This design was run with modified .lib files in place of the original ASAP7 PDK's. Gate delays, capacitances and power were changed (see the excerpt below), so these are not the results of the original ASAP7. The PDK's .lef, .gds and wire RC files are unchanged.

**src/rtl/metadata_output_fifo_if.sv**
```systemverilog
// Metadata record type and the packager/consumer bus around metadata_output_fifo.
// The FIFO side takes the slave modport; the environment drives the master modport.
package eth_metadata_pkg;
    typedef struct packed {
        logic [47:0] dest_mac;
        logic [47:0] src_mac;
        logic [11:0] vlan_id;
        logic [15:0] ethertype;
        logic        has_vlan;
        logic        is_ipv4;
        logic        is_ipv6;
    } eth_metadata_t;
endpackage

interface metadata_output_fifo_if;
    import eth_metadata_pkg::*;

    eth_metadata_t metadata;
    logic          metadata_valid;
    eth_metadata_t m_metadata;
    logic          m_valid;
    logic          m_ready;

    modport slave (
        input  metadata, metadata_valid, m_ready,
        output m_metadata, m_valid
    );

    modport master (
        output metadata, metadata_valid, m_ready,
        input  m_metadata, m_valid
    );
endinterface

```
**src/rtl/metadata_output_fifo.sv**
```systemverilog
// Drop-on-full FWFT buffer between the metadata packager and its consumer.
// Define METADATA_FIFO_DROP_STATS_EN to build the drop_count/overflow statistics.
module metadata_output_fifo
    import eth_metadata_pkg::*;
#(
    parameter int DEPTH = 4
) (
    input  logic                     clk,
    input  logic                     rst_n,
    metadata_output_fifo_if.slave    bus,
    output logic [$clog2(DEPTH):0]   fifo_count,
    output logic                     fifo_full,
    output logic [15:0]              drop_count,
    output logic                     overflow,
    input  logic                     drop_clr
);
    localparam int AW = $clog2(DEPTH);
    localparam int CW = AW + 1;

    eth_metadata_t mem [DEPTH];
    logic [AW-1:0] wr_ptr, rd_ptr;
    logic [CW-1:0] count;
    logic          push, pop, drop;

    assign bus.m_valid = (count != '0);
    assign fifo_full   = (count == CW'(DEPTH));
    assign fifo_count  = count;

    // A pop frees the slot in the same cycle, so a full FIFO still accepts.
    assign pop  = bus.m_valid && bus.m_ready;
    assign push = bus.metadata_valid && (!fifo_full || pop);
    assign drop = bus.metadata_valid && fifo_full && !pop;

    assign bus.m_metadata = bus.m_valid ? mem[rd_ptr] : '0;

    always_ff @(posedge clk or negedge rst_n) begin
        if (!rst_n) begin
            wr_ptr <= '0;
            rd_ptr <= '0;
            count  <= '0;
        end else begin
            if (push) wr_ptr <= wr_ptr + 1'b1;
            if (pop)  rd_ptr <= rd_ptr + 1'b1;
            if (push && !pop)      count <= count + 1'b1;
            else if (pop && !push) count <= count - 1'b1;
        end
    end

    // Storage carries no reset; empty-forcing on m_metadata hides stale entries.
    always_ff @(posedge clk) begin
        if (push) mem[wr_ptr] <= bus.metadata;
    end

`ifdef METADATA_FIFO_DROP_STATS_EN
    always_ff @(posedge clk or negedge rst_n) begin
        if (!rst_n) begin
            drop_count <= '0;
            overflow   <= 1'b0;
        end else if (drop_clr) begin
            drop_count <= drop ? 16'd1 : 16'd0;
            overflow   <= drop;
        end else if (drop) begin
            if (drop_count != 16'hFFFF) drop_count <= drop_count + 16'd1;
            overflow <= 1'b1;
        end
    end
`else
    logic unused_drop_stats;
    assign unused_drop_stats = drop_clr ^ drop;
    assign drop_count = 16'h0;
    assign overflow   = 1'b0;
`endif
endmodule

```
**src/flat_wrapper.sv**
```systemverilog
// flat-port wrapper written by rule: the top's interface ports become plain ports
module metadata_output_fifo_flat import eth_metadata_pkg::*;
#(
    parameter int DEPTH = 4
)
  (clk, rst_n, fifo_count, fifo_full, drop_count, overflow, drop_clr, bus_metadata, bus_metadata_valid, bus_m_ready, bus_m_metadata, bus_m_valid);
  metadata_output_fifo_if bus_i ();
  input  logic clk;
  input  logic rst_n;
  output logic [$clog2(DEPTH):0] fifo_count;
  output logic fifo_full;
  output logic [15:0] drop_count;
  output logic overflow;
  input  logic drop_clr;
  input wire logic [$bits(bus_i.metadata)-1:0] bus_metadata;
  input wire logic [$bits(bus_i.metadata_valid)-1:0] bus_metadata_valid;
  input wire logic [$bits(bus_i.m_ready)-1:0] bus_m_ready;
  output wire logic [$bits(bus_i.m_metadata)-1:0] bus_m_metadata;
  output wire logic [$bits(bus_i.m_valid)-1:0] bus_m_valid;
  assign bus_i.metadata = bus_metadata;
  assign bus_i.metadata_valid = bus_metadata_valid;
  assign bus_i.m_ready = bus_m_ready;
  assign bus_m_metadata = bus_i.m_metadata;
  assign bus_m_valid = bus_i.m_valid;
  metadata_output_fifo #(.DEPTH(DEPTH)) u_core (.clk(clk), .rst_n(rst_n), .bus(bus_i), .fifo_count(fifo_count), .fifo_full(fifo_full), .drop_count(drop_count), .overflow(overflow), .drop_clr(drop_clr));
endmodule
```
**config.mk**
```make
export PLATFORM = asap7
export DESIGN_NAME = metadata_output_fifo_flat
export DESIGN_NICKNAME = d
export VERILOG_FILES = /design/src/rtl/metadata_output_fifo_if.sv /design/src/rtl/metadata_output_fifo.sv /design/src/flat_wrapper.sv
export SDC_FILE = /design/constraint.sdc
export NUM_CORES = 1
export LEC_CHECK = 0
export BUFFER_PORTS_ARGS = -buffer_cell BUFx2_ASAP7_75t_R
export CORE_ASPECT_RATIO = 0.5
export CORE_MARGIN = 1
export CORE_UTILIZATION = 25
export CORNER = TC
export DETAILED_ROUTE_END_ITERATION = 8
export GPL_ROUTABILITY_DRIVEN = 0
export PLACE_DENSITY = 0.54
export SLEW_MARGIN = 20
export SYNTH_ARGS = -nofsm -noshare
export SYNTH_HDL_FRONTEND = slang
export SYNTH_SLANG_ARGS = --single-unit
export TC_NLDM_LIB_FILES = /design/modified/asap7sc7p5t_AO_RVT_TT_nldm_211120.lib /design/modified/asap7sc7p5t_INVBUF_RVT_TT_nldm_220122.lib /design/modified/asap7sc7p5t_OA_RVT_TT_nldm_211120.lib /design/modified/asap7sc7p5t_SIMPLE_RVT_TT_nldm_211120.lib /design/modified/asap7sc7p5t_SEQ_RVT_TT_nldm_220123.lib
```
**constraint.sdc**
```tcl
# times in ps, capacitances in fF
create_clock -name clk -period 350 [get_ports clk]
set_input_delay 52.5 -clock clk [delete_from_list [all_inputs] [get_ports clk]]
set_output_delay 52.5 -clock clk [all_outputs]
set_load 0.5 [all_outputs]
```
**asap7_excerpts/config.mk**
```make
# From asap7/config.mk (excerpt)
# A value set with ?= is a default, which the design's own settings replace.
export DONT_USE_CELLS          = *x1p*_ASAP7* *xp*_ASAP7*
export DONT_USE_CELLS          += SDF* ICG*
export IO_PLACER_H             ?= M4
export IO_PLACER_V             ?= M5
export PLACE_DENSITY ?= 0.60
export MIN_ROUTING_LAYER       ?= M2
export MIN_CLK_ROUTING_LAYER   ?= M4
export MAX_ROUTING_LAYER       ?= M7
```
**asap7_excerpts/tech.lef**
```lef
# From asap7/lef/asap7_tech_1x_201209.lef (excerpt)
LAYER M1
  TYPE ROUTING ;
  DIRECTION VERTICAL ;
  PITCH 0.036 ;
  WIDTH 0.018 ;
END M1
LAYER M2
  TYPE ROUTING ;
  DIRECTION HORIZONTAL ;
  WIDTH 0.018 ;
  PITCH 0.045 0.036 ;
END M2
LAYER M3
  TYPE ROUTING ;
  DIRECTION VERTICAL ;
  PITCH 0.036 ;
  WIDTH 0.018 ;
END M3
LAYER M4
  TYPE ROUTING ;
  DIRECTION HORIZONTAL ;
  PITCH 0.048 ;
  WIDTH 0.024 ;
END M4
LAYER M5
  TYPE ROUTING ;
  DIRECTION VERTICAL ;
  PITCH 0.048 ;
  WIDTH 0.024 ;
END M5
LAYER M6
  TYPE ROUTING ;
  DIRECTION HORIZONTAL ;
  PITCH 0.064 ;
  WIDTH 0.032 ;
END M6
LAYER M7
  TYPE ROUTING ;
  DIRECTION VERTICAL ;
  PITCH 0.064 ;
  WIDTH 0.032 ;
  TYPE ROUTING ;
  DIRECTION VERTICAL ;
END M7
# From asap7/lef/asap7sc7p5t_28_R_1x_220121a.lef (excerpt)
SITE asap7sc7p5t
  CLASS CORE ;
  SIZE 0.054 BY 0.270 ;
END asap7sc7p5t
```
**asap7_excerpts/setRC.tcl**
```tcl
# From asap7/setRC.tcl (excerpt)
# kohm/um and fF/um, for estimates until the routed wires are extracted.
set_layer_rc -layer M2 -resistance 4.62311E-02 -capacitance 1.84542E-01
set_layer_rc -layer M3 -resistance 3.63251E-02 -capacitance 1.53955E-01
set_layer_rc -layer M4 -resistance 2.03083E-02 -capacitance 1.89434E-01
set_layer_rc -layer M5 -resistance 1.93005E-02 -capacitance 1.71593E-01
set_layer_rc -layer M6 -resistance 1.18619E-02 -capacitance 1.76146E-01
set_layer_rc -layer M7 -resistance 1.25311E-02 -capacitance 1.47030E-01
set_wire_rc -signal -resistance 3.23151E-02 -capacitance 1.73323E-01
set_wire_rc -clock -resistance 5.13971E-02 -capacitance 1.44549E-01
```
**asap7_excerpts/modified/cells.lib**
```liberty
/* modified .lib (not the original values) */
/* An excerpt, not the whole library; the values are the modified ones that the flow read. Cells:
   for some kinds of gate, the type with the most total area after synthesis of the first run. It
   also covers part of the worst setup path after synthesis of the first run. Delay tables are given
   for some arcs of that path, cut to the rows and columns near its slews and loads. Of an arc's
   conditions, only those that set its delay on the path are kept. The other tables are samples, cut
   to their first index points. Units and nominal conditions, the same in each file, are given once.
   Other cells, attributes and tables are omitted. */
/* /design/modified/asap7sc7p5t_AO_RVT_TT_nldm_211120.lib (modified) */
library (asap7sc7p5t_AO_RVT_TT_nldm_211120) {
  delay_model : table_lookup;
  capacitive_load_unit (1,ff);
  leakage_power_unit : "1pW";
  time_unit : "1ps";
  voltage_unit : "1V";
  nom_voltage : 0.7;
  lu_table_template (delay_template_7x7_x1) {
    variable_1 : input_net_transition;
    variable_2 : total_output_net_capacitance;
  }
  power_lut_template (power_template_7x7_x1) {
    variable_1 : input_transition_time;
    variable_2 : total_output_net_capacitance;
  }
  cell (AO21x1_ASAP7_75t_R) {
    area : 0.08748;
    leakage_power () {
      value : 111.626;
    }
    pin (Y) {
      direction : output;
      function : "(A1 * A2) + (B)";
      internal_power () {
        related_pin : "B";
        when : "(!A1 * !A2)";
        rise_power (power_template_7x7_x1) {
          index_1 ("5, 10, 20");
          index_2 ("0.72, 1.44");
          values ( \
            "0.0849005, 0.0883058", \
            "0.0814061, 0.0846191", \
            "0.0779822, 0.0806901" \
          );
        }
      }
    }
    pin (A1) {
      direction : input;
      capacitance : 0.600507;
    }
    pin (A2) {
      direction : input;
      capacitance : 0.615622;
    }
    pin (B) {
      direction : input;
      capacitance : 0.616396;
    }
  }
  cell (AOI21x1_ASAP7_75t_R) {
    area : 0.11664;
    pin (Y) {
      direction : output;
      function : "(!A1 * !B) + (!A2 * !B)";
      timing () {
        related_pin : "A2";
        timing_sense : negative_unate;
        timing_type : combinational;
        cell_rise (delay_template_7x7_x1) {
          index_1 ("20, 40");
          index_2 ("1.44, 2.88");
          values ( \
            "9.78673, 13.0058", \
            "12.173, 15.8681" \
          );
        }
      }
    }
    pin (A1) {
      direction : input;
      capacitance : 1.20152;
    }
    pin (A2) {
      direction : input;
      capacitance : 1.04035;
    }
    pin (B) {
      direction : input;
      capacitance : 1.22512;
    }
  }
}
/* /design/modified/asap7sc7p5t_INVBUF_RVT_TT_nldm_220122.lib (modified) */
library (asap7sc7p5t_INVBUF_RVT_TT_nldm_211120) {
  lu_table_template (delay_template_7x7_x1) {
    variable_1 : input_net_transition;
    variable_2 : total_output_net_capacitance;
  }
  cell (BUFx2_ASAP7_75t_R) {
    area : 0.0729;
    leakage_power () {
      value : 124.148;
    }
    pin (Y) {
      direction : output;
      function : "A";
      timing () {
        related_pin : "A";
        timing_sense : positive_unate;
        timing_type : combinational;
        cell_fall (delay_template_7x7_x1) {
          index_1 ("5, 10, 20");
          index_2 ("1.44, 2.88, 5.76, 11.52");
          values ( \
            "16.6221, 19.3659, 24.1025, 32.8128", \
            "18.1389, 20.9022, 25.6393, 34.3501", \
            "21.4509, 24.1372, 28.814, 37.6166" \
          );
        }
      }
    }
    pin (A) {
      direction : input;
      capacitance : 0.518251;
    }
  }
  cell (INVx1_ASAP7_75t_R) {
    area : 0.04374;
    leakage_power () {
      value : 34.788;
    }
    pin (Y) {
      direction : output;
      function : "!A";
      timing () {
        related_pin : "A";
        timing_sense : negative_unate;
        timing_type : combinational;
        cell_rise (delay_template_7x7_x1) {
          index_1 ("5, 10, 20");
          index_2 ("0.72, 1.44, 2.88");
          values ( \
            "4.28243, 6.10158, 9.65681", \
            "5.3936, 7.20186, 10.734", \
            "7.18778, 9.46653, 13.1221" \
          );
        }
      }
    }
    pin (A) {
      direction : input;
      capacitance : 0.669522;
    }
  }
}
/* /design/modified/asap7sc7p5t_OA_RVT_TT_nldm_211120.lib (modified) */
library (asap7sc7p5t_OA_RVT_TT_nldm_211120) {
  lu_table_template (delay_template_7x7_x1) {
    variable_1 : input_net_transition;
    variable_2 : total_output_net_capacitance;
  }
  power_lut_template (power_template_7x7_x1) {
    variable_1 : input_transition_time;
    variable_2 : total_output_net_capacitance;
  }
  cell (OA211x2_ASAP7_75t_R) {
    area : 0.11664;
    leakage_power () {
      value : 88.7298;
    }
    pin (Y) {
      direction : output;
      function : "(A1 * B * C) + (A2 * B * C)";
      timing () {
        related_pin : "B";
        timing_sense : positive_unate;
        timing_type : combinational;
        when : "(A1 * A2 * C)";
        cell_fall (delay_template_7x7_x1) {
          index_1 ("10, 20");
          index_2 ("1.44, 2.88, 5.76");
          values ( \
            "30.205, 33.52, 38.76", \
            "32.9114, 36.2104, 41.4858" \
          );
        }
      }
      internal_power () {
        related_pin : "C";
        when : "(!A1 * A2 * B)";
        rise_power (power_template_7x7_x1) {
          index_1 ("5, 10, 20");
          index_2 ("1.44, 2.88");
          values ( \
            "0.122242, 0.126257", \
            "0.120962, 0.125068", \
            "0.12005, 0.123841" \
          );
        }
      }
    }
    pin (A1) {
      direction : input;
      capacitance : 0.473449;
    }
    pin (A2) {
      direction : input;
      capacitance : 0.501401;
    }
    pin (B) {
      direction : input;
      capacitance : 0.381998;
    }
    pin (C) {
      direction : input;
      capacitance : 0.39232;
    }
  }
}
/* /design/modified/asap7sc7p5t_SIMPLE_RVT_TT_nldm_211120.lib (modified) */
library (asap7sc7p5t_SIMPLE_RVT_TT_nldm_211120) {
  lu_table_template (delay_template_7x7_x1) {
    variable_1 : input_net_transition;
    variable_2 : total_output_net_capacitance;
  }
  cell (AND3x1_ASAP7_75t_R) {
    area : 0.08748;
    leakage_power () {
      value : 83.6308;
    }
    pin (Y) {
      direction : output;
      function : "(A * B * C)";
      timing () {
        related_pin : "A";
        timing_sense : positive_unate;
        timing_type : combinational;
        cell_rise (delay_template_7x7_x1) {
          index_1 ("5, 10, 20");
          index_2 ("0.72, 1.44");
          values ( \
            "23.2174, 27.2267", \
            "24.5909, 28.6504", \
            "27.629, 31.5718" \
          );
        }
      }
    }
    pin (A) {
      direction : input;
      capacitance : 0.57796;
    }
    pin (B) {
      direction : input;
      capacitance : 0.541955;
    }
    pin (C) {
      direction : input;
      capacitance : 0.541244;
    }
  }
  cell (FAx1_ASAP7_75t_R) {
    area : 0.20412;
    leakage_power () {
      value : 214.311;
    }
    pin (CON) {
      direction : output;
      function : "(!A * !B) + (!A * !CI) + (!B * !CI)";
      timing () {
        related_pin : "CI";
        timing_sense : negative_unate;
        timing_type : combinational;
        when : "(A * !B)";
        cell_fall (delay_template_7x7_x1) {
          index_1 ("10, 20");
          index_2 ("0.72, 1.44, 2.88, 5.76");
          values ( \
            "9.62641, 12.2414, 17.3631, 27.5191", \
            "11.52, 14.1515, 19.331, 29.4272" \
          );
        }
      }
    }
    pin (SN) {
      direction : output;
      function : "(A * B * !CI) + (A * !B * CI) + (!A * B * CI) + (!A * !B * !CI)";
    }
    pin (A) {
      direction : input;
      capacitance : 1.95485;
    }
    pin (B) {
      direction : input;
      capacitance : 2.13648;
    }
    pin (CI) {
      direction : input;
      capacitance : 1.59907;
    }
  }
  cell (NAND2x1_ASAP7_75t_R) {
    area : 0.08748;
    leakage_power () {
      value : 69.339;
    }
    pin (Y) {
      direction : output;
      function : "(!A) + (!B)";
      timing () {
        related_pin : "A";
        timing_sense : negative_unate;
        timing_type : combinational;
        cell_fall (delay_template_7x7_x1) {
          index_1 ("40, 80, 160");
          index_2 ("5.76, 11.52");
          values ( \
            "17.4861, 26.9556", \
            "21.7622, 32.2924", \
            "27.898, 40.7325" \
          );
        }
      }
    }
    pin (A) {
      direction : input;
      capacitance : 0.772343;
    }
    pin (B) {
      direction : input;
      capacitance : 0.772458;
    }
  }
  cell (NOR2x1_ASAP7_75t_R) {
    area : 0.08748;
    leakage_power () {
      value : 81.2422;
    }
    pin (Y) {
      direction : output;
      function : "(!A * !B)";
      timing () {
        related_pin : "A";
        timing_sense : negative_unate;
        timing_type : combinational;
        cell_rise (delay_template_7x7_x1) {
          index_1 ("5, 10");
          index_2 ("0.72, 1.44, 2.88");
          values ( \
            "8.9263, 11.6247, 16.9406", \
            "10.3724, 13.0921, 18.4357" \
          );
        }
      }
    }
    pin (A) {
      direction : input;
      capacitance : 1.05143;
    }
    pin (B) {
      direction : input;
      capacitance : 1.06804;
    }
  }
  cell (OR2x2_ASAP7_75t_R) {
    area : 0.08748;
    leakage_power () {
      value : 123.153;
    }
    pin (Y) {
      direction : output;
      function : "(A) + (B)";
      timing () {
        related_pin : "B";
        timing_sense : positive_unate;
        timing_type : combinational;
        cell_fall (delay_template_7x7_x1) {
          index_1 ("10, 20, 40, 80");
          index_2 ("1.44, 2.88, 5.76");
          values ( \
            "20.7249, 23.6694, 28.5665", \
            "23.4967, 26.4416, 31.343", \
            "28.6088, 31.598, 36.5243", \
            "35.8233, 38.946, 44.0278" \
          );
        }
      }
    }
    pin (A) {
      direction : input;
      capacitance : 0.374971;
    }
    pin (B) {
      direction : input;
      capacitance : 0.385365;
    }
  }
  cell (TIEHIx1_ASAP7_75t_R) {
    area : 0.04374;
    leakage_power () {
      value : 0.622551;
    }
    pin (H) {
      direction : output;
      function : "1";
    }
  }
  cell (XNOR2x2_ASAP7_75t_R) {
    area : 0.16038;
    leakage_power () {
      value : 224.71;
    }
    pin (Y) {
      direction : output;
      function : "(A * B) + (!A * !B)";
      timing () {
        related_pin : "A";
        timing_sense : positive_unate;
        timing_type : combinational;
        when : "B";
        cell_rise (delay_template_7x7_x1) {
          index_1 ("5, 10");
          index_2 ("1.44, 2.88, 5.76");
          values ( \
            "14.3002, 16.7136, 20.8581", \
            "15.0542, 17.4673, 21.6126" \
          );
        }
      }
    }
    pin (A) {
      direction : input;
      capacitance : 1.03101;
    }
    pin (B) {
      direction : input;
      capacitance : 0.996769;
    }
  }
}
/* /design/modified/asap7sc7p5t_SEQ_RVT_TT_nldm_220123.lib (modified) */
library (asap7sc7p5t_SEQ_RVT_TT_nldm_220123) {
  lu_table_template (delay_template_7x7) {
    variable_1 : input_net_transition;
    variable_2 : total_output_net_capacitance;
  }
  power_lut_template (passive_power_template_7x1) {
    variable_1 : input_transition_time;
  }
  cell (DFFASRHQNx1_ASAP7_75t_R) {
    area : 0.37908;
    pin (QN) {
      direction : output;
      function : "IQN";
      timing () {
        related_pin : "CLK";
        timing_sense : non_unate;
        timing_type : rising_edge;
        cell_rise (delay_template_7x7) {
          index_1 ("5, 10");
          index_2 ("5.76, 11.52");
          values ( \
            "66.4513, 86.8451", \
            "67.9043, 88.2983" \
          );
        }
      }
    }
    pin (CLK) {
      direction : input;
      capacitance : 0.384206;
    }
    pin (D) {
      direction : input;
      capacitance : 0.466194;
    }
    pin (RESETN) {
      direction : input;
      capacitance : 0.614026;
    }
    pin (SETN) {
      direction : input;
      capacitance : 0.895944;
    }
    ff (IQN,IQNN) {
      clear : "!SETN";
      clocked_on : "CLK";
      next_state : "!D";
      preset : "!RESETN";
    }
  }
  cell (DFFHQNx1_ASAP7_75t_R) {
    area : 0.2916;
    leakage_power () {
      value : 149.329;
    }
    pin (QN) {
      direction : output;
      function : "IQN";
    }
    pin (CLK) {
      direction : input;
      capacitance : 0.394031;
      internal_power () {
        when : "(!D * !QN)";
        fall_power (passive_power_template_7x1) {
          index_1 ("5, 10");
          values ( \
            "0.510715, 0.50766" \
          );
        }
      }
    }
    pin (D) {
      direction : input;
      capacitance : 0.463822;
    }
    ff (IQN,IQNN) {
      clocked_on : "CLK";
      next_state : "!D";
    }
  }
}
```
# results with the modified .lib
Use of the excerpt's cells after synthesis of the first run

Cells by type:

| library cell                  | number | area (µm²) |
|---|---|---|
| DFFHQNx1                      | 508    | 148.133 |
| AO21x1                        | 508    | 44.440 |
| OA211x2                       | 258    | 30.093 |
| NAND2x1                       | 260    | 22.745 |
| NOR2x1                        | 257    | 22.482 |
| AOI21x1                       | 129    | 15.047 |
| BUFx2                         | 206    | 15.017 |
| INVx1                         | 262    | 11.460 |
| AND3x1                        | 129    | 11.285 |
| DFFASRHQNx1                   | 7      | 2.654 |
| XNOR2x2                       | 4      | 0.642 |
| OR2x2                         | 3      | 0.262 |
| FAx1                          | 1      | 0.204 |
| TIEHIx1                       | 1      | 0.044 |
| types not in the excerpt (14) | 198    | 20.222 |
| total                         | 2731   | 344.730 |

Cell delays on the worst setup path before layout of the first run

Ideal clock, no wire load.

Kind: register to register
Launch clock arrival: 0.0 ps

Arc by arc:

| library cell | pins    | edge in and out | input slew (ps) | fanout | output load (fF) | arc delay (ps) |
|---|---|---|---|---|---|---|
| DFFASRHQNx1  | CLK->QN | rise->rise      | 0.0             | 7      | 6.13             | 66.3 |
| NAND2x1      | A->Y    | rise->fall      | 55.7            | 9      | 6.59             | 20.6 |
| OR2x2        | B->Y    | fall->fall      | 29.0            | 1      | 0.52             | 23.9 |
| BUFx2        | A->Y    | fall->fall      | 7.4             | 5      | 2.60             | 19.6 |
| BUFx2        | A->Y    | fall->fall      | 12.1            | 10     | 5.18             | 25.4 |
| BUFx2        | A->Y    | fall->fall      | 19.6            | 10     | 5.92             | 28.9 |
| AOI21x1      | A2->Y   | fall->rise      | 21.8            | 1      | 1.60             | 10.4 |
| FAx1         | CI->CON | rise->fall      | 13.0            | 3      | 1.73             | 13.8 |
| OR3x1        | C->Y    | fall->fall      | 25.5            | 2      | 1.33             | 30.3 |
| OA211x2      | B->Y    | fall->fall      | 13.9            | 1      | 0.44             | 29.0 |
| OR4x1        | A->Y    | fall->fall      | 10.0            | 1      | 0.52             | 27.0 |
| BUFx2        | A->Y    | fall->fall      | 10.8            | 1      | 0.46             | 16.5 |

Data arrival time: 311.6 ps
Data required time: 343.6 ps
Slack: 32.0 ps

# results with the modified .lib
==> qor.txt, run 1 <==
I/O Pins -> 281
Arrival time worst endpoint -> 292 ps
Fin crit period -> 344.3 ps
CTS max path bufs -> 3
Crit path buf inv count -> 5
Yosys cell types -> 28
Clock-pin slew on the worst setup and hold paths -> 17 ps
Critical Path Source -> u_core.rd_ptr[0]$_DFFE_PN0P_
Max-Cap Viols -> 0
Pwr dens -> 26970 nW/µm²
Slew @ Worst Pin -> 183.2 ps
DP HPWL -> 5191 µm
Reg2reg start -> u_core.wr_ptr[1]$_DFFE_PN0P_
DRC -> 0
Core area -> 1360 µm²
Routed via count divided by cell count -> 7.533
Synth warn -> 1
Sequential cell area -> 150.8 µm²
CP Max Fanout -> 6
Setup violations, final -> 0
Setup WS post-layout -> 5.726 ps
Final net count -> 3245
Drt total wl -> 9565 µm
CP Class -> flop to output port
Min Hold Slack -> 4.952 ps
Tcrit/Tclk final -> 98.36%
CP top delay family -> buffers and inverters
Clk_skew -> 12.95 ps
DIE AREA -> 1540 µm²
Hold/Removal Path Class -> input pin to flop
Cell area after layout -> 404.8 µm²
First-pass GRT wire length -> 13270 µm
Overall power -> 10.92 mW
Ratio of cells with drive above 1 in the final layout -> 33.33%
Simple-gate area share of the yosys netlist -> 16.64%
Via Count -> 25.78k
Max Slew Vio Count -> 0
RSZ-0062 raised after global routing -> yes
Routed Antenna Nets -> 0
Latest clock arrival within the worst-skew pair -> 81 ps
Adder-Cell Fraction of Synth Area -> 0.05921%
CP Cell Sequence -> BUFx6f, BUFx12f, BUFx12f, BUFx16f, NAND2x1, OA211x2, OA21x2, BUFx3
Post-Place Setup Slack -> 49.18 ps
Fill count -> 6067
XOR/XNOR share of the synthesized area -> 0.2326%
Drt first pass iters -> 4
Mapped cell area -> 344.7 µm²
Port bufs -> 262
Slew HR -> 42.75%
Number of global-route vias before repair -> 23.64k
Number of H-tree levels -> 1
Area occupied by multi-input gates -> 162.2 µm²
Crit path largest cell delay -> 49 ps
Compound-cell area share of the yosys netlist -> 30.08%
Largest net degree at the start of global routing -> 89
Pleak -> 261.8 nW
Die Y -> 28.26 µm
Largest family of logic cells by synthesized area -> compound AO/OA/AOI/OAI gates
Dpl cell area -> 361.2 µm²
FF+latch count, synth -> 515
DP Cell Count -> 3099
Root Driver -> BUFx16f
Crit-path slowest cell -> DFFASRHQNx1
Row cnt -> 96
Worst setup EP type -> output port
Final Hold Violating Endpoints -> 0
Startpoint type of the worst setup path -> flop
Initial core utilization -> 25.34%
Layout Cells excl Fill -> 3422
TritonCTS clock tree -> done
DR iter-0 viols -> 369
Overflow after GRT -> 0
Routed WL per cell -> 2.795 µm
Num CTS Buffers -> 26
N_diodes -> 0
Hold path start -> bus_metadata[54]
Sequential share of the synthesized area -> 43.74%
Worst vdd ir -> 9.810 mV
Synthesized area per cell -> 0.1262 µm²
Crit path top cell by count -> BUFx12f
GRT Total Usage -> 6.832%
Fmax -> 2905 MHz
Result of the run -> complete, no violations
Area Overhead vs Synth -> 17.43%
Synth Instances -> 2731
Clk sinks -> 515
Critical Path RT -> 298 ps
Chip width -> 54.52 µm
-- sequential cells by signal, summed over array words and instances (netlist names) --
register	flops
u_core.rd_ptr	2
u_core.wr_ptr	2
u_core.mem	508
u_core.fifo_count	3
-- cell usage after synthesis --
cell,n,share of area [%]
NAND2x1,260,6.6
AND2x4,1,0.042
OR2x2,3,0.076
OAI21x1,2,0.068
AO21x1,508,13
AND3x1,129,3.3
AOI211x1,1,0.051
FAx1,1,0.059
XOR2x2,1,0.047
TIEHIx1,1,0.013
BUFx4f,1,0.034
INVx1,262,3.3
OA21x2,133,3.9
AND4x1,1,0.030
BUFx6f,10,0.42
BUFx3,43,1.1
TIELOx1,1,0.013
BUFx2,206,4.4
XNOR2x2,4,0.19
AO32x1,1,0.034
DFFHQNx1,508,43
OA211x2,258,8.7
OR3x1,1,0.025
DFFASRHQNx1,7,0.77
OR4x1,1,0.030
NOR2x1,257,6.5
NAND2x2,1,0.042
AOI21x1,129,4.4
-- where the power goes --
| part | total [mW] | internal (mW) | leakage, nW | switching [mW] |
|---|---|---|---|---|
| registers | 3.59 | 3.01 | 76.6 | 0.580 |
| clock network | 1.72 | 1.15 | 20.8 | 0.574 |
| logic | 5.60 | 3.02 | 164 | 2.58 |
| total | 10.9 | 7.19 | 262 | 3.73 |
-- routing by layer --
metal	global-route usage (%)	part of all wire [%]	wire length (µm)	vias to the layer above
M4	1.142	6.9	658	308
M3	14.27	48	4551	1325
M7	0	0	0	-
M2	15.96	41	3958	14290
M1	-	-	-	9850
M6	0	0	0	0
M5	1.774	4.1	396	2
-- timing repair --
action                                  CTS  global route
hold buffers                            222             2
endpoints found under the setup margin  127           121
cloned                                    6            26
resized for setup                        50            97
pin swaps                                 4            50
hold endpoints to repair                470             2
setup buffers                             5            14
-- worst min-delay path: stages --
cell	delay, ps
BUFx2	13
BUFx2	19
AO21x1	12
-- cells in the final DEF (no fill, tap or decap), drive strengths merged, types with 2 or more instances in the layout --
master	instances
DFFASRHQN	7
NAND2	261
OR2	3
DFFHQN	508
INV	271
AOI21	129
OA211	258
OAI21	2
XNOR2	4
OA21	133
BUF	628
TIEHI	7
AO21	508
CKINVDC	2
AND3	129
TIELO	17
NOR2	257
-- path summary, 6_finish.rpt --
kind | endpoint | slack, ps | depth (start not counted)
min reg2reg | u_core.mem[2][61]$_DFFE_PP_ | 45 | 2
max | bus_m_metadata[89] | 6 | 8
min | u_core.mem[0][54]$_DFFE_PP_ | 5 | 3
max in group asynchronous | u_core.wr_ptr[1]$_DFFE_PN0P_ | 312 | 4
min in group asynchronous | u_core.fifo_count[0]$_DFFE_PN0P_ | 13 | 4
max reg2reg | u_core.mem[1][119]$_DFFE_PP_ | 57 | 4
-- final cells by class --
| class | count | share of cell area (%) |
|---|---|---|
| Multi-Input combinational cell | 1692 | 40.06 |
| Sequential cell | 515 | 37.25 |
| Timing Repair Buffer | 589 | 13.69 |
| Clock buffer | 39 | 3.450 |
| Inverter | 262 | 2.889 |
| Tap cell | 290 | 2.089 |
| Clock inverter | 9 | 0.2629 |
| Tie cell | 24 | 0.2593 |
| Timing Repair inverter | 2 | 0.04322 |
-- per-stage QoR --
stage | setup TNS, ps | util, %
2_1_floorplan | 0 | -
3_3_place_gp | 0 | 26.55
3_5_place_dp | 0 | 26.55
4_1_cts | 0 | 29.08
5_1_grt | -69.74 | 29.76
6_report | 0 | 29.76
-- logic make-up after synthesis --
logic type	Yosys count
other cells	2
simple gates	654
compound gates	1032
flops	515
fa+ha+maj	1
buf+inv	522
xor+xnor	5
Note: power is estimated with default switching activity, not from simulation.
==> inputs of run 2 (changes only) <==
Settings changed: ABC_AREA from default to 1, PLACE_DENSITY 0.54 to 0.53.
# results with the modified .lib
==> qor.txt, run 2 <==
Root Driver -> BUFx16f
Clock-pin slew on the worst setup and hold paths -> 15 ps
CTS max path bufs -> 3
M3 wire length -> 4621 µm
Worst setup EP type -> output port
Setup violations, final -> 0
Startpoint type of the worst setup path -> flop
Crit-path slowest cell -> DFFASRHQNx1
DR iter-0 viols -> 252
Hold/Removal Path Class -> input pin to flop
Pwr dens -> 24000 nW/µm²
DRC -> 0
Overflow after GRT -> 0
Routed via count divided by cell count -> 6.600
Slew HR -> 23.73%
DP HPWL -> 5529 µm
FF+latch count, synth -> 515
Cell taking the most area after synthesis -> DFFHQNx1
Routed WL per cell -> 2.225 µm
Synthesized area per cell -> 0.1144 µm²
Core area -> 1520 µm²
Arrival time worst endpoint -> 290 ps
Latest clock arrival within the worst-skew pair -> 77 ps
I/O Pins -> 281
Wire length on M2 -> 3604 µm
Result of the run -> complete, no violations
Synth warn -> 1
Main area contributors after synthesis -> DFFHQNx1 39%, NAND2x1 24%, AO21x1 12%
Synth top area share -> 38.82%
Fmax -> 2921 MHz
Area Overhead vs Synth -> 14.02%
Ratio of cells with drive above 1 in the final layout -> 17.59%
Synth Instances -> 3335
Via Count -> 27.03k
Post-synth top cells -> 1033 x NAND2x1, 651 x INVx1, 508 x AO21x1, 508 x DFFHQNx1, 254 x OAI21x1
Most numerous cell in the Yosys netlist -> NAND2x1
GRT Total Usage -> 6.289%
First-pass GRT wire length -> 13680 µm
RSZ-0062 raised after global routing -> yes
CP Class -> flop to output port
Row cnt -> 102
Synth async-reset ratio -> 1.359%
Initial core utilization -> 25.11%
Clk_skew -> 7.642 ps
Routed Antenna Nets -> 0
Yosys cell types -> 19
Layout Cells excl Fill -> 4095
Pleak -> 264.4 nW
Die Y -> 29.63 µm
Cell area after layout -> 435.2 µm²
Min Hold Slack -> 6.117 ps
DP Cell Count -> 3752
Mapped cell area -> 381.6 µm²
TritonCTS clock tree -> done
CP Cell Sequence -> BUFx6f, INVx4, BUFx12f, AO21x1, AOI21x1, BUFx2
Most common cell after layout, fill and taps aside -> NAND2x1
Max reg flops -> 508
WL M4 -> 474 µm
Synth Flop Type -> DFFHQNx1
DIE AREA -> 1696 µm²
CP Max Fanout -> 78
Fill count -> 6923
Port bufs -> 262
Biggest register -> u_core.mem
Crit path largest cell delay -> 50 ps
Number of H-tree levels -> 1
Tcrit/Tclk final -> 97.83%
Commonest non-fill, non-tap cells in the layout -> 1033 x NAND2x1, 648 x INVx1, 547 x BUFx2
Chip width -> 57.25 µm
Slew @ Worst Pin -> 244.1 ps
Clk sinks -> 515
Sequential share of the synthesized area -> 39.51%
Final Hold Violating Endpoints -> 0
N_diodes -> 0
Worst vdd ir -> 9.685 mV
Dpl cell area -> 398.1 µm²
Critical Path RT -> 298 ps
Final net count -> 3899
Drt first pass iters -> 4
Number of global-route vias before repair -> 26.55k
Max-Cap Viols -> 0
Largest net degree at the start of global routing -> 101
Max Slew Vio Count -> 0
Drt total wl -> 9113 µm
Fin crit period -> 342.4 ps
Num CTS Buffers -> 27
## run 2: logic make-up (layout without fill, tap and decap cells)
logic type | Yosys count | after routing | share of synthesized area (%)
DFF | 515 | 515 | 39.51
adders and majority gates | 1 | 1 | 0.05349
AOI/OAI and AO/OA | 891 | 891 | 23.35
other | 2 | 24 | 0.02292
and+or+nand+nor | 1042 | 1042 | 24.06
buffers and inverters | 879 | 1309 | 12.79
xor gates and xnor gates | 5 | 5 | 0.2101
## run 2: timing repair
| action | CTS | global route |
|---|---|---|
| hold buffers | 282 | 5 |
| resized for setup | 2 | 8 |
| setup buffers | 4 | 0 |
| cloned | 0 | 2 |
| pin swaps | 0 | 6 |
| endpoints found under the hold margin | 518 | 7 |
| setup endpoints to repair | 87 | 48 |
## run 2: where the power goes
| group | internal [mW] | total, mW | switching, mW |
|---|---|---|---|
| sequential | 2.93 | 3.40 | 0.466 |
| combinational | 2.53 | 5.34 | 2.82 |
| clock | 1.10 | 1.70 | 0.605 |
## run 2: cell type report
cell class | instances | area, µm² | area share [%]
Multi-Input combinational cell | 1939 | 181.9 | 41.81
Sequential cell | 515 | 150.8 | 34.65
Timing Repair Buffer | 604 | 48.89 | 11.23
Inverter | 655 | 28.85 | 6.631
Clock buffer | 33 | 13.01 | 2.989
Tap cell | 308 | 8.981 | 2.064
Clock inverter | 17 | 1.662 | 0.3820
Tie cell | 24 | 1.050 | 0.2412
## run 2: metal layers
| metal | vias to the layer above | global-route usage (%) | share of wire [%] |
|---|---|---|---|
| M2 | 14800 | 13.83 | 40 |
| M5 | 0 | 1.645 | 4.5 |
| M6 | 0 | 0 | 0 |
| M1 | 10880 | - | - |
| M3 | 1024 | 13.85 | 51 |
| M4 | 331 | 1.021 | 5.2 |
| M7 | - | 0 | 0 |
## run 2: worst paths after layout
| check | startpoint | depth (start not counted) | slack (ps) | end |
|---|---|---|---|---|
| max | u_core.rd_ptr[1]$_DFFE_PN0P_ | 6 | 8 | bus_m_metadata[122] |
| min | bus_metadata[15] | 4 | 6 | u_core.mem[0][15]$_DFFE_PP_ |
| max reg2reg | u_core.fifo_count[2]$_DFFE_PN0P_ | 9 | 65 | u_core.mem[3][113]$_DFFE_PP_ |
| min reg2reg | u_core.mem[2][110]$_DFFE_PP_ | 3 | 47 | u_core.mem[2][110]$_DFFE_PP_ |
| max in group asynchronous | rst_n | 4 | 316 | u_core.wr_ptr[0]$_DFFE_PN0P_ |
| min in group asynchronous | rst_n | 4 | 15 | u_core.rd_ptr[0]$_DFFE_PN0P_ |
## run 2: stage by stage
stage          setup TNS (ps)  power (mW)  util (%)  setup WS (ps)
2_1_floorplan               0       7.625         -          116.3
3_3_place_gp                0       8.664     26.20          77.51
3_5_place_dp                0       8.709     26.20          77.44
4_1_cts                     0       10.50     28.55         0.5187
5_1_grt                -8.420       10.90     28.63         -1.561
6_report                    0       10.44     28.63          7.611
## run 2: worst max-delay path: cells and delay by family (launching register included)
kind / cells / cell delay, ps
DFF: 1 / 50
AOI/OAI and AO/OA: 2 / 25
buffers and inverters: 4 / 90
